$ cat config.mk
export PLATFORM = asap7
export DESIGN_NAME = lz77_decoder
export DESIGN_NICKNAME = d
export VERILOG_FILES = /design/src/rtl/lz77_pkg.sv /design/src/rtl/lz77_search_buf.sv /design/src/rtl/lz77_decoder.sv
export SDC_FILE = /design/constraint.sdc
export NUM_CORES = 1
export LEC_CHECK = 0
export BUFFER_PORTS_ARGS = -buffer_cell BUFx2_ASAP7_75t_R
export CAP_MARGIN = 0
export CORE_ASPECT_RATIO = 1.2
export CORE_MARGIN = 1
export CORE_UTILIZATION = 60
export CORNER = BC
export CTS_CLUSTER_DIAMETER = 15
export DETAILED_ROUTE_END_ITERATION = 6
export GPL_ROUTABILITY_DRIVEN = 0
export PLACE_DENSITY = 0.88
export SLEW_MARGIN = 0
export SYNTH_ARGS = -nofsm -noshare
export SYNTH_HDL_FRONTEND = slang
export SYNTH_SLANG_ARGS = --single-unit
$ cat constraint.sdc
# times in ps, capacitances in fF
create_clock -name clk -period 310 [get_ports clk]
set_input_delay 15.5 -clock clk [delete_from_list [all_inputs] [get_ports clk]]
set_output_delay 15.5 -clock clk [all_outputs]
set_load 5 [all_outputs]
$ cat src/rtl/lz77_pkg.sv
// rtl/lz77_pkg.sv - shared LZ77 codec parameters, field widths and decoder state encoding
package lz77_pkg;

  localparam int SEARCH_SIZE = 9;
  localparam int SYM_W       = 4;
  localparam int MAX_LEN     = 7;
  localparam logic [7:0] EOS_CHAR = 8'h24;

  localparam int OFFSET_W = 4;
  localparam int LEN_W    = 3;
  localparam int CHAR_W   = 8;

  typedef enum logic [1:0] {
    IDLE = 2'd0,
    COPY = 2'd1,
    LIT  = 2'd2,
    DONE = 2'd3
  } dec_state_e;

endpackage

$ cat src/rtl/lz77_search_buf.sv
// rtl/lz77_search_buf.sv - sliding search buffer: shift register with range-checked indexed read
module lz77_search_buf
  import lz77_pkg::*;
(
  input  logic                clk,
  input  logic                reset,
  input  logic                shift_en,
  input  logic [SYM_W-1:0]    din,
  input  logic [OFFSET_W-1:0] rd_idx,
  output logic [SYM_W-1:0]    rd_data
);

  localparam logic [OFFSET_W-1:0] DEPTH = OFFSET_W'(SEARCH_SIZE);

  logic [SYM_W-1:0] mem [SEARCH_SIZE];

  // Entry 0 is the most recent symbol; every shift ages all entries by one.
  always_ff @(posedge clk or negedge reset) begin
    if (!reset) begin
      for (int i = 0; i < SEARCH_SIZE; i++) mem[i] <= '0;
    end else if (shift_en) begin
      mem[0] <= din;
      for (int i = 1; i < SEARCH_SIZE; i++) mem[i] <= mem[i-1];
    end
  end

  // Offsets past the window read as symbol 0 rather than flagging an error.
  always_comb begin
    rd_data = '0;
    if (rd_idx < DEPTH) rd_data = mem[rd_idx];
  end

endmodule

$ cat src/rtl/lz77_decoder.sv
// rtl/lz77_decoder.sv - LZ77 codeword decoder emitting one 4-bit symbol per cycle
module lz77_decoder
  import lz77_pkg::*;
(
  input  logic                clk,
  input  logic                reset,
  input  logic                code_valid,
  output logic                code_ready,
  input  logic [OFFSET_W-1:0] offset,
  input  logic [LEN_W-1:0]    match_len,
  input  logic [CHAR_W-1:0]   char_nxt,
  output logic                out_valid,
  output logic [7:0]          out_char,
  output logic                encode,
  output logic                finish
);

  dec_state_e state, state_next;

  logic [OFFSET_W-1:0] off_lat;
  logic [LEN_W-1:0]    cnt;
  logic [CHAR_W-1:0]   char_lat;
  logic                shift_en;
  logic [SYM_W-1:0]    sym_out;
  logic [SYM_W-1:0]    rd_data;
  logic                accept;

  assign accept = code_valid && code_ready;

  lz77_search_buf u_buf (
    .clk      (clk),
    .reset    (reset),
    .shift_en (shift_en),
    .din      (sym_out),
    .rd_idx   (off_lat),
    .rd_data  (rd_data)
  );

  // State register.
  always_ff @(posedge clk or negedge reset) begin
    if (!reset) state <= IDLE;
    else        state <= state_next;
  end

  // Latch the codeword on accept; the copy counter counts down the remaining matches.
  always_ff @(posedge clk or negedge reset) begin
    if (!reset) begin
      off_lat  <= '0;
      cnt      <= '0;
      char_lat <= '0;
    end else if (accept) begin
      off_lat  <= offset;
      cnt      <= match_len;
      char_lat <= char_nxt;
    end else if (state == COPY) begin
      cnt <= cnt - 3'd1;
    end
  end

  // Next-state and output decode; the offset stays fixed so overlapping copies just work.
  always_comb begin
    state_next = state;
    code_ready = 1'b0;
    out_valid  = 1'b0;
    sym_out    = '0;
    shift_en   = 1'b0;
    case (state)
      IDLE: begin
        code_ready = 1'b1;
        if (code_valid) begin
          if (match_len != '0)         state_next = COPY;
          else if (char_nxt == EOS_CHAR) state_next = DONE;
          else                         state_next = LIT;
        end
      end
      COPY: begin
        out_valid = 1'b1;
        sym_out   = rd_data;
        shift_en  = 1'b1;
        if (cnt == 3'd1) state_next = (char_lat == EOS_CHAR) ? DONE : LIT;
      end
      LIT: begin
        out_valid  = 1'b1;
        sym_out    = char_lat[SYM_W-1:0];
        shift_en   = 1'b1;
        state_next = IDLE;
      end
      DONE: begin
        state_next = DONE;
      end
      default: state_next = IDLE;
    endcase
  end

  assign out_char = {4'h0, sym_out};
  assign encode   = 1'b0;
  assign finish   = (state == DONE);

endmodule

==> impl_metrics.env, run 1 <==
export IMPL_status="completed"
export IMPL_io_buffer_count=24
export IMPL_dp_hpwl_um=544.7
export IMPL_hold_path_depth=4
export IMPL_avgSynthCellArea_um2=0.1440
export IMPL_maxCapViolCount=0
export IMPL_ys_warn_count=1
export IMPL_power_leakage_uw=0.02397
export IMPL_hold_path_end="char_lat[1]$_DFFE_PN0P_"
export IMPL_final_cell_mix="BUFx2, DFFASRHQNx1, TIEHIx1, AND3x1, AO21x1"
export IMPL_drt_iter0_markers=97
export IMPL_grt_first_pass_wirelength_um=1347
export IMPL_cts_resized=0
export IMPL_worst_pin_slew_ps=186.7
export IMPL_grt_max_degree=54
export IMPL_worstPathRequired_ps=295
export IMPL_finClkSkew_ps=5.393
export IMPL_start_kind="register"
export IMPL_die_y_um=11.26
export IMPL_avgViaCountPerCell=6.737
export IMPL_grt_setup_unrepaired="false"
export IMPL_cts_hold_buf=33
export IMPL_min_period_over_period_pct=92.03
export IMPL_root_buffer="BUFx2"
export IMPL_max_clock_freq_mhz=3505
export IMPL_finalWirelength_um=808
export IMPL_cts_sinks=53
export IMPL_ant_nets=0
export IMPL_hold_violations=0
export IMPL_ir_drop_v=0.008133
export IMPL_ys_seq_area_share_pct=46.82
export IMPL_cts_made_buffers=5
export IMPL_wl_per_cell_um=1.712
export IMPL_ys_seq_elements=53
export IMPL_arrival_ps=270
export IMPL_nets=421
export IMPL_tns_ps=0
export IMPL_area_growth_pct=18.99
export IMPL_firstDrtPassIters=4
export IMPL_gr_usage_all_layers_pct=9.405
export IMPL_netlist_area_um2=42.91
export IMPL_worstSetupPathType="reg -> out"
export IMPL_final_common_cell="BUFx2"
export IMPL_core_area_um2=70.39
export IMPL_maxSlewViolCount=0
export IMPL_fp_dieW_um=9.719
export IMPL_yosysUniqueCellTypes=29
export IMPL_rrSetupSlack_ps=75
export IMPL_path_max_fanout=17
export IMPL_clk_latency_ps=46
export IMPL_cts_setup_buffers=0
export IMPL_r2r_end="u_buf.mem[5]$_DFFE_PN0P_"
export IMPL_setup_violations=0
export IMPL_cts_tree="built"
export IMPL_timing_rr_start="state[1]$_DFFE_PN0P_"
export IMPL_initial_core_util_pct=60.96
export IMPL_rows=34
export IMPL_cts_buffer_depth=2
export IMPL_fillers=334
export IMPL_grt_pass1_vias=2895
export IMPL_min_period_ps=285.3
export IMPL_endpoint_kind="primary output"
export IMPL_route_detailed_drc=0
export IMPL_power_uw=1601
export IMPL_hp_class="in -> reg"
export IMPL_relSlewSlack_pct=41.65
export IMPL_worst_r2r_cell_count=7
export IMPL_vias=3180
export IMPL_final_util_pct=72.54
export IMPL_antenna_cells=0
export IMPL_pin_count=30
export IMPL_power_density_nw_per_um2=31360
export IMPL_cts_htree_levels=2
export IMPL_drive_above_1_share_pct=28.47
export IMPL_syn_instance_count=298
export IMPL_dieArea_um2=109.5
export IMPL_min_from="char_nxt[1]"
export IMPL_gr_total_overflow=0
export IMPL_clk_pin_slew_ps=40
## state kept, by name (all words and copies together) (netlist names)
name       count
char_lat       8
cnt            3
off_lat        4
state          2
u_buf.mem     36
## per-layer routing
metal	GRT usage (%)	wire length [µm]	up-vias
M7	0	0	-
M6	0	0	0
M5	2.390	18	0
M4	2.548	74	22
M3	21.64	457	214
M2	18.93	257	1771
M1	-	-	1173
## where the power goes
part           internal (µW)  switching (µW)
registers                439             149
clock network           31.6            93.5
logic                    416             473
total                    886             716
## through the flow
step | instances | hold slack (ps) | setup WS, ps | area, µm²
2_1_floorplan | 354 | -1.404 | 120.1 | 45.36
3_3_place_gp | 429 | 30.19 | 82.56 | 47.63
3_5_place_dp | 429 | 30.51 | 80.09 | 47.63
4_1_cts | 470 | 1.729 | 25.18 | 50.91
5_1_grt | 472 | 0.1348 | 16.61 | 51.06
6_report | 472 | 2.257 | 24.71 | 51.06
## cells in the mapped netlist, drive strengths merged
master	number	area [µm²]
AND4	2	0.2041
BUF	24	2.070
OA21	11	1.123
DFFASRHQN	53	20.09
AO32	2	0.2333
OR4	2	0.2041
NAND2	21	1.895
OR2	3	0.3499
NOR2	19	1.662
AO31	1	0.2333
OAI21	4	0.4666
AOI21	28	3.266
AO221	5	0.7290
OAI22	3	0.4374
OR3	6	0.5249
TIELO	1	0.04374
AO21	29	2.537
OA211	12	1.400
AND3	32	2.799
AND2	11	0.9623
INV	25	1.166
TIEHI	1	0.04374
AO211	1	0.2333
OR5	2	0.2333
## cells by family after synthesis
kind of cell	count (synthesis)	synth area share, %
AOI/OAI and AO/OA	96	24.84
other	2	0.2039
buffers and inverters	49	7.543
and+or+nand+nor	98	20.59
DFF	53	46.82
## worst max-delay path by stage
stage	startpoint	to	slack [ps]	depth (start not counted)
2_1_floorplan	off_lat[2]$_DFFE_PN0P_	u_buf.mem[33]$_DFFE_PN0P_	120	6
3_3_place_gp	off_lat[0]$_DFFE_PN0P_	out_char[1]	83	6
3_5_place_dp	off_lat[0]$_DFFE_PN0P_	out_char[1]	80	6
4_1_cts	off_lat[0]$_DFFE_PN0P_	out_char[1]	25	6
5_1_grt	off_lat[0]$_DFFE_PN0P_	out_char[2]	17	6
6_report	off_lat[0]$_DFFE_PN0P_	out_char[2]	25	6
## area by class of cell
class / instances / area (µm²) / area share (%)
Sequential cell: 53 / 20.09 / 39.35
Multi-Input combinational cell: 194 / 19.49 / 38.18
Timing Repair Buffer: 66 / 4.913 / 9.623
Tie cell: 58 / 2.537 / 4.969
Tap cell: 68 / 1.983 / 3.883
Inverter: 25 / 1.166 / 2.284
Clock inverter: 3 / 0.5103 / 0.9994
Clock buffer: 5 / 0.3645 / 0.7139
## critical path, stage by stage, from the launching register on
cell         delay, ps
DFFASRHQNx1         95
INVx6               16
OR4x1               46
OR3x1               28
OAI21x1              6
AO21x1              13
BUFx2               19
Note: power is estimated with default switching activity, not from simulation.
==> run 2, diff against run 1 <==
--- a/config.mk
+++ b/config.mk
@@ -5,6 +5,7 @@
 export SDC_FILE = /design/constraint.sdc
 export NUM_CORES = 1
 export LEC_CHECK = 0
+export ABC_AREA = 1
 export BUFFER_PORTS_ARGS = -buffer_cell BUFx2_ASAP7_75t_R
 export CAP_MARGIN = 0
 export CORE_ASPECT_RATIO = 1.2
==> run 2 against run 1 <==
  * Worst setup slack better by 31 ps
  * Maximum frequency up 12%
  * First-iteration DRC count is 32% lower
  * Die area rose by 1.9%
  * Non-clock buffer count down 7
  * Synthesized area rose by 2.4%
  * Clock skew up 0.16 ps
  * Critical endpoint unchanged
==> impl_metrics.env, run 2 <==
export IMPL_status="completed"
export IMPL_netlist_area_um2=43.93
export IMPL_gr_usage_all_layers_pct=8.866
export IMPL_path_max_fanout=7
export IMPL_cts_made_buffers=5
export IMPL_largest_register="u_buf.mem"
export IMPL_synthDominantCellAreaShare_pct=45.74
export IMPL_pin_count=30
export IMPL_ys_warn_count=1
export IMPL_final_common_cell="BUFx2"
export IMPL_ys_seq_elements=53
export IMPL_crit_slowest_cell="DFFASRHQNx1"
export IMPL_grt_pass1_vias=2802
export IMPL_worstSetupPathType="reg -> out"
export IMPL_power_leakage_uw=0.02200
export IMPL_cpPeakStageDelay_ps=73
export IMPL_cts_buffer_depth=2
export IMPL_clk_pin_slew_ps=38
export IMPL_pwr_share_clk_pct=9.0
export IMPL_cts_tree="built"
export IMPL_combPwrFrac_pct=56.7
export IMPL_final_cell_mix="BUFx2, DFFASRHQNx1, TIEHIx1, NOR2x1, INVx1"
export IMPL_dr_max_layer_used="M5"
export IMPL_min_period_over_period_pct=81.96
export IMPL_ant_nets=0
export IMPL_relSlewSlack_pct=39.98
export IMPL_yosys_area_share_adder_pct=0
export IMPL_p_seq_share_pct=34.4
export IMPL_dieArea_um2=111.6
export IMPL_hold_slack_ps=3.673
export IMPL_nets=445
export IMPL_grt_setup_unrepaired="false"
export IMPL_routedLengthm2_um=258
export IMPL_tns_ps=0
export IMPL_dr_wl_m4_um=69
export IMPL_synth_ff_type="DFFASRHQNx1"
export IMPL_dpl_cell_area_um2=48.35
export IMPL_worst_pin_slew_ps=192.1
export IMPL_worstPathRequired_ps=295
export IMPL_drive_above_1_share_pct=20.09
export IMPL_grt_first_pass_wirelength_um=1283
export IMPL_gr_total_overflow=0
export IMPL_setup_violations=0
export IMPL_vias=2956
export IMPL_die_y_um=11.37
export IMPL_initial_core_util_pct=61.54
export IMPL_fillers=347
export IMPL_synthArstFlopShare_pct=100.0
export IMPL_dr_wl_m3_um=416
export IMPL_maxCapViolCount=0
export IMPL_maxSlewViolCount=0
export IMPL_avgViaCountPerCell=5.960
export IMPL_start_kind="register"
export IMPL_synth_compound_area_share_pct=21.81
export IMPL_yosys_area_top_type="DFFASRHQNx1"
export IMPL_cts_sinks=53
export IMPL_syn_instance_count=328
export IMPL_ys_seq_area_share_pct=45.74
export IMPL_clk_latency_ps=45
export IMPL_finClkSkew_ps=5.548
export IMPL_antenna_cells=0
export IMPL_root_buffer="BUFx2"
export IMPL_firstDrtPassIters=4
export IMPL_ys_top_cells_by_count="DFFASRHQNx1, NOR2x1, INVx1"
export IMPL_synth_most_common_cell="DFFASRHQNx1"
export IMPL_wl_per_cell_um=1.532
export IMPL_min_period_ps=254.1
export IMPL_finalWirelength_um=760
export IMPL_route_detailed_drc=0
export IMPL_cts_htree_levels=2
export IMPL_hp_class="in -> reg"
export IMPL_rows=34
export IMPL_yosysUniqueCellTypes=25
export IMPL_io_buffer_count=24
export IMPL_arrival_ps=239
export IMPL_rrSetupSlack_ps=65
export IMPL_hold_violations=0
export IMPL_area_growth_pct=16.99
export IMPL_fp_dieW_um=9.811
export IMPL_swShare_pct=47.32
export IMPL_core_area_um2=71.38
export IMPL_power_density_nw_per_um2=29820
export IMPL_ir_drop_v=0.008536
export IMPL_endpoint_kind="primary output"
export IMPL_path_cells="INVx1 -> OAI21x1 -> NOR2x1 -> OAI21x1 -> AOI21x1 -> INVx1 -> BUFx2"
export IMPL_avgSynthCellArea_um2=0.1339
export IMPL_max_clock_freq_mhz=3936
export IMPL_largest_register_ffs=36
export IMPL_synthSimpleGateAreaFrac_pct=21.87
export IMPL_cts_setup_buffers=0
export IMPL_synth_xor_area_share_pct=0.3651
export IMPL_synth_area_leaders="DFFASRHQNx1, NOR2x1, AO21x1"
export IMPL_switching_power_uw=725.2
export IMPL_dp_hpwl_um=512.9
export IMPL_largestRegisters="u_buf.mem x36, char_lat x8, off_lat x4"
export IMPL_p_int_uw=807.3
export IMPL_drt_iter0_markers=66
export IMPL_grt_max_degree=54
export IMPL_postLayoutCellArea_um2=51.39
export IMPL_synth_comb_area_leader="simple AND/OR/NAND/NOR gates"
[run 2: layout make-up]
| class | count | area (µm²) | area share [%] |
|---|---|---|---|
| sequential | 53 | 20.09 | 39.09 |
| multi-input combinational | 199 | 19.35 | 37.65 |
| timing repair buffer | 59 | 4.359 | 8.482 |
| tie | 58 | 2.537 | 4.936 |
| inverter | 51 | 2.289 | 4.454 |
| tap | 68 | 1.983 | 3.858 |
| clock buffer | 6 | 0.5978 | 1.163 |
| clock inverter | 2 | 0.1895 | 0.3688 |
[run 2: metal layers]
| metal | vias up | track usage (%) |
|---|---|---|
| M5 | 0 | 1.946 |
| M4 | 18 | 2.809 |
| M7 | - | 0 |
| M1 | 1164 | - |
| M2 | 1603 | 18.22 |
| M6 | 0 | 0 |
| M3 | 171 | 19.94 |
[run 2: cell families (layout without fill, tap and decap cells)]
kind of cell | after synthesis | in the layout
XOR/XNOR | 1 | 1
AND/OR/NAND/NOR | 108 | 108
buffers and inverters | 74 | 118
other | 2 | 58
flip-flops | 53 | 53
AO/OA/AOI/OAI | 90 | 90
[run 2: critical path: cells and delay by family (launching register included)]
| family | cells | cell delay, ps |
|---|---|---|
| AO/OA/AOI/OAI | 3 | 40 |
| flip-flops | 1 | 73 |
| buffers and inverters | 3 | 65 |
| AND/OR/NAND/NOR | 1 | 11 |
[run 2: path summary, 6_finish.rpt]
| check | from | end | depth (start not counted) |
|---|---|---|---|
| setup / recovery | off_lat[2]$_DFFE_PN0P_ | out_char[2] | 7 |
| hold / removal | offset[2] | off_lat[2]$_DFFE_PN0P_ | 4 |
| setup reg to reg | state[1]$_DFFE_PN0P_ | u_buf.mem[5]$_DFFE_PN0P_ | 6 |
| hold reg to reg | u_buf.mem[11]$_DFFE_PN0P_ | u_buf.mem[7]$_DFFE_PN0P_ | 1 |
| max in group asynchronous | reset | state[0]$_DFFE_PN0P_ | 2 |
| min in group asynchronous | reset | u_buf.mem[12]$_DFFE_PN0P_ | 2 |
[run 2: stage by stage]
stage	power (µW)	setup slack [ps]	cells	util (%)
4_1_cts	1525	55.82	495	71.90
3_3_place_gp	1371	88.63	457	67.73
2_1_floorplan	1336	133.2	384	-
6_report	1533	55.92	496	72.00
3_5_place_dp	1384	83.79	457	67.73
5_1_grt	1588	45.43	496	72.00
[run 2: timing repair]
| item | 4_1_cts | 5_1_grt |
|---|---|---|
| hold buffers | 30 | 1 |
| endpoints found under the hold margin | 16 | 8 |
| gates resized for setup | 0 | 0 |
[run 2: power groups by stage]
stage | Combinational, µW | Clock, µW | Sequential [µW]
4_1_cts | 862 | 137 | 526
6_report | 868 | 137 | 527
5_1_grt | 910 | 144 | 535
3_3_place_gp | 840 | 0 | 531
3_5_place_dp | 850 | 0 | 534
2_1_floorplan | 839 | 0 | 497
==> run 3, diff against run 2 <==
--- a/config.mk
+++ b/config.mk
@@ -5,7 +5,7 @@
 export SDC_FILE = /design/constraint.sdc
 export NUM_CORES = 1
 export LEC_CHECK = 0
-export ABC_AREA = 1
+export ABC_AREA = 0
 export BUFFER_PORTS_ARGS = -buffer_cell BUFx2_ASAP7_75t_R
 export CAP_MARGIN = 0
 export CORE_ASPECT_RATIO = 1.2
==> constraint.sdc (replaced) <==
# times in ps, capacitances in fF
create_clock -name clk -period 260 [get_ports clk]
set_input_delay 13 -clock clk [delete_from_list [all_inputs] [get_ports clk]]
set_output_delay 13 -clock clk [all_outputs]
set_load 5 [all_outputs]
==> run 3 against run 2 <==
  * Sequential power increased by 28%
  * Sequential share of layout area fell by 0.20 points
  * Worst setup slack worse by 43 ps
  * Clock-buffer cell count fell by 1
  * Die area down 1.9%
  * Combinational power is 29% higher
==> impl_metrics.env, run 3 (synthesized netlist as in run 1, its figures left out) <==
export IMPL_status="completed"
export IMPL_firstDrtPassIters=4
export IMPL_final_cell_mix="BUFx2, DFFASRHQNx1, TIEHIx1, AND3x1, AO21x1"
export IMPL_seq_area_um2=20.09
export IMPL_relSlewSlack_pct=46.03
export IMPL_cts_htree_levels=2
export IMPL_drive_above_1_share_pct=29.51
export IMPL_clk_pin_slew_ps=39
export IMPL_cts_buffer_depth=2
export IMPL_worst_pin_slew_ps=172.7
export IMPL_core_area_um2=70.39
export IMPL_worstSetupPathType="reg -> out"
export IMPL_combPwrFrac_pct=57.7
export IMPL_route_detailed_drc=0
export IMPL_final_common_cell="BUFx2"
export IMPL_finClkSkew_ps=6.238
export IMPL_tns_ps=0
export IMPL_clk_latency_ps=45
export IMPL_fillers=325
export IMPL_rows=34
export IMPL_arrival_ps=234
export IMPL_hold_violations=0
export IMPL_cts_resized=0
export IMPL_path_cells="BUFx6f -> INVx6 -> OR4x1 -> OR3x1 -> OAI21x1 -> AO21x1 -> BUFx2"
export IMPL_maxCapViolCount=0
export IMPL_largest_register="u_buf.mem"
export IMPL_hp_class="in -> reg"
export IMPL_p_int_uw=1076
export IMPL_area_growth_pct=20.39
export IMPL_min_period_ps=247.0
export IMPL_switching_power_uw=863.2
export IMPL_fp_dieW_um=9.719
export IMPL_pin_count=30
export IMPL_max_clock_freq_mhz=4049
export IMPL_cpPeakStageDelay_ps=50
export IMPL_gr_total_overflow=0
export IMPL_dieArea_um2=109.5
export IMPL_worst_r2r_cell_count=6
export IMPL_swShare_pct=44.51
export IMPL_cts_made_buffers=5
export IMPL_finalWirelength_um=859
export IMPL_start_kind="register"
export IMPL_endpoint_kind="primary output"
export IMPL_largestRegisters="u_buf.mem x36, char_lat x8, off_lat x4"
export IMPL_crit_slowest_cell="DFFASRHQNx1"
export IMPL_root_buffer="BUFx2"
export IMPL_die_y_um=11.26
export IMPL_pwr_share_clk_pct=7.5
export IMPL_avgViaCountPerCell=6.730
export IMPL_grt_max_degree=54
export IMPL_cts_tree="built"
export IMPL_dp_hpwl_um=560.3
export IMPL_min_period_over_period_pct=94.99
export IMPL_ir_drop_v=0.009895
export IMPL_worstPathRequired_ps=247
export IMPL_wl_per_cell_um=1.797
export IMPL_cts_sinks=53
export IMPL_multi_input_area_um2=19.49
export IMPL_initial_core_util_pct=60.96
export IMPL_maxSlewViolCount=0
export IMPL_setup_violations=0
export IMPL_worst_slack_ps=13.03
export IMPL_grt_pass1_vias=2987
export IMPL_pre_cts_slack_ps=47.39
export IMPL_vias=3217
export IMPL_power_leakage_uw=0.02448
export IMPL_grt_first_pass_wirelength_um=1394
export IMPL_io_buffer_count=24
export IMPL_largest_register_ffs=36
export IMPL_antenna_cells=0
export IMPL_hold_path_depth=4
export IMPL_gr_usage_all_layers_pct=9.722
export IMPL_power_density_nw_per_um2=37540
export IMPL_p_seq_share_pct=34.8
export IMPL_drt_iter0_markers=59
export IMPL_path_max_fanout=11
export IMPL_ant_nets=0
export IMPL_grt_setup_unrepaired="false"
export IMPL_nets=427
==> run 3: changes by cell type in the layout (fill, tap and decap cells not counted), moves of 7 or more <==
cell     previous run  this run
OAI21x1            25         4
OA21x2              1        11
AND3x1             11        32
INVx1              49        24
AO21x1             43        29
AOI21x1            14        28
OA211x2             0        12
NAND2x1            27        20
NOR2x1             52        19
==> run 3: routing by layer <==
layer	wire length [µm]	global-route usage [%]	vias to the layer above
M1	-	-	1185
M2	271	19.73	1753
M3	475	22.88	255
M4	88	2.330	24
M5	23	1.920	0
M6	0	0	0
M7	0	0	-
==> run 3: cell type report <==
class	count	area share [%]
clock buffers	5	0.7056
tie cells	58	4.911
repair buffers	72	10.70
well taps	68	3.839
inverters	25	2.258
multi-input cells	194	37.74
flip-flops and latches	53	38.89
clock inverters	3	0.9596
==> run 3: timing repair <==
action	4_1_cts	5_1_grt
setup endpoints to repair	4	0
endpoints found under the hold margin	18	1
hold buffers	36	1
setup buffers	2	0
==> run 3: worst max-delay path, delay by kind of cell (launching register included) <==
kind	cells	cell delay, ps
compound gates	2	20
simple gates	2	70
buf+inv	3	47
flops	1	50
==> run 3: power by group through the flow <==
stage / sequential [µW] / combinational, µW / clock, µW
after detailed placement: 696 / 1050 / 0
after floorplan: 666 / 969 / 0
after global routing: 683 / 1160 / 152
after global placement: 695 / 1040 / 0
after CTS: 672 / 1100 / 145
final: 675 / 1120 / 146
==> run 3: per-stage QoR <==
stage | total power (µW) | hold slack (ps) | instances | area (µm²) | utilization [%]
2_1_floorplan | 1635 | -3.904 | 354 | 45.36 | -
3_3_place_gp | 1735 | 27.73 | 431 | 47.87 | 68.00
3_5_place_dp | 1751 | 27.92 | 431 | 47.87 | 68.00
4_1_cts | 1921 | 0.7740 | 477 | 51.58 | 73.28
5_1_grt | 1996 | 0.3721 | 478 | 51.66 | 73.38
6_report | 1939 | 2.120 | 478 | 51.66 | 73.38
==> run 3: path summary, 6_finish.rpt <==
| path | slack, ps | endpoint | startpoint |
|---|---|---|---|
| min in group asynchronous | 6 | u_buf.mem[14]$_DFFE_PN0P_ | reset |
| worst max register to register | 50 | u_buf.mem[21]$_DFFE_PN0P_ | state[0]$_DFFE_PN0P_ |
| worst max-delay path | 13 | out_char[3] | off_lat[0]$_DFFE_PN0P_ |
| worst min-delay path | 2 | char_lat[3]$_DFFE_PN0P_ | char_nxt[3] |
| max in group asynchronous | 212 | off_lat[0]$_DFFE_PN0P_ | reset |
| worst min register to register | 39 | u_buf.mem[1]$_DFFE_PN0P_ | u_buf.mem[5]$_DFFE_PN0P_ |
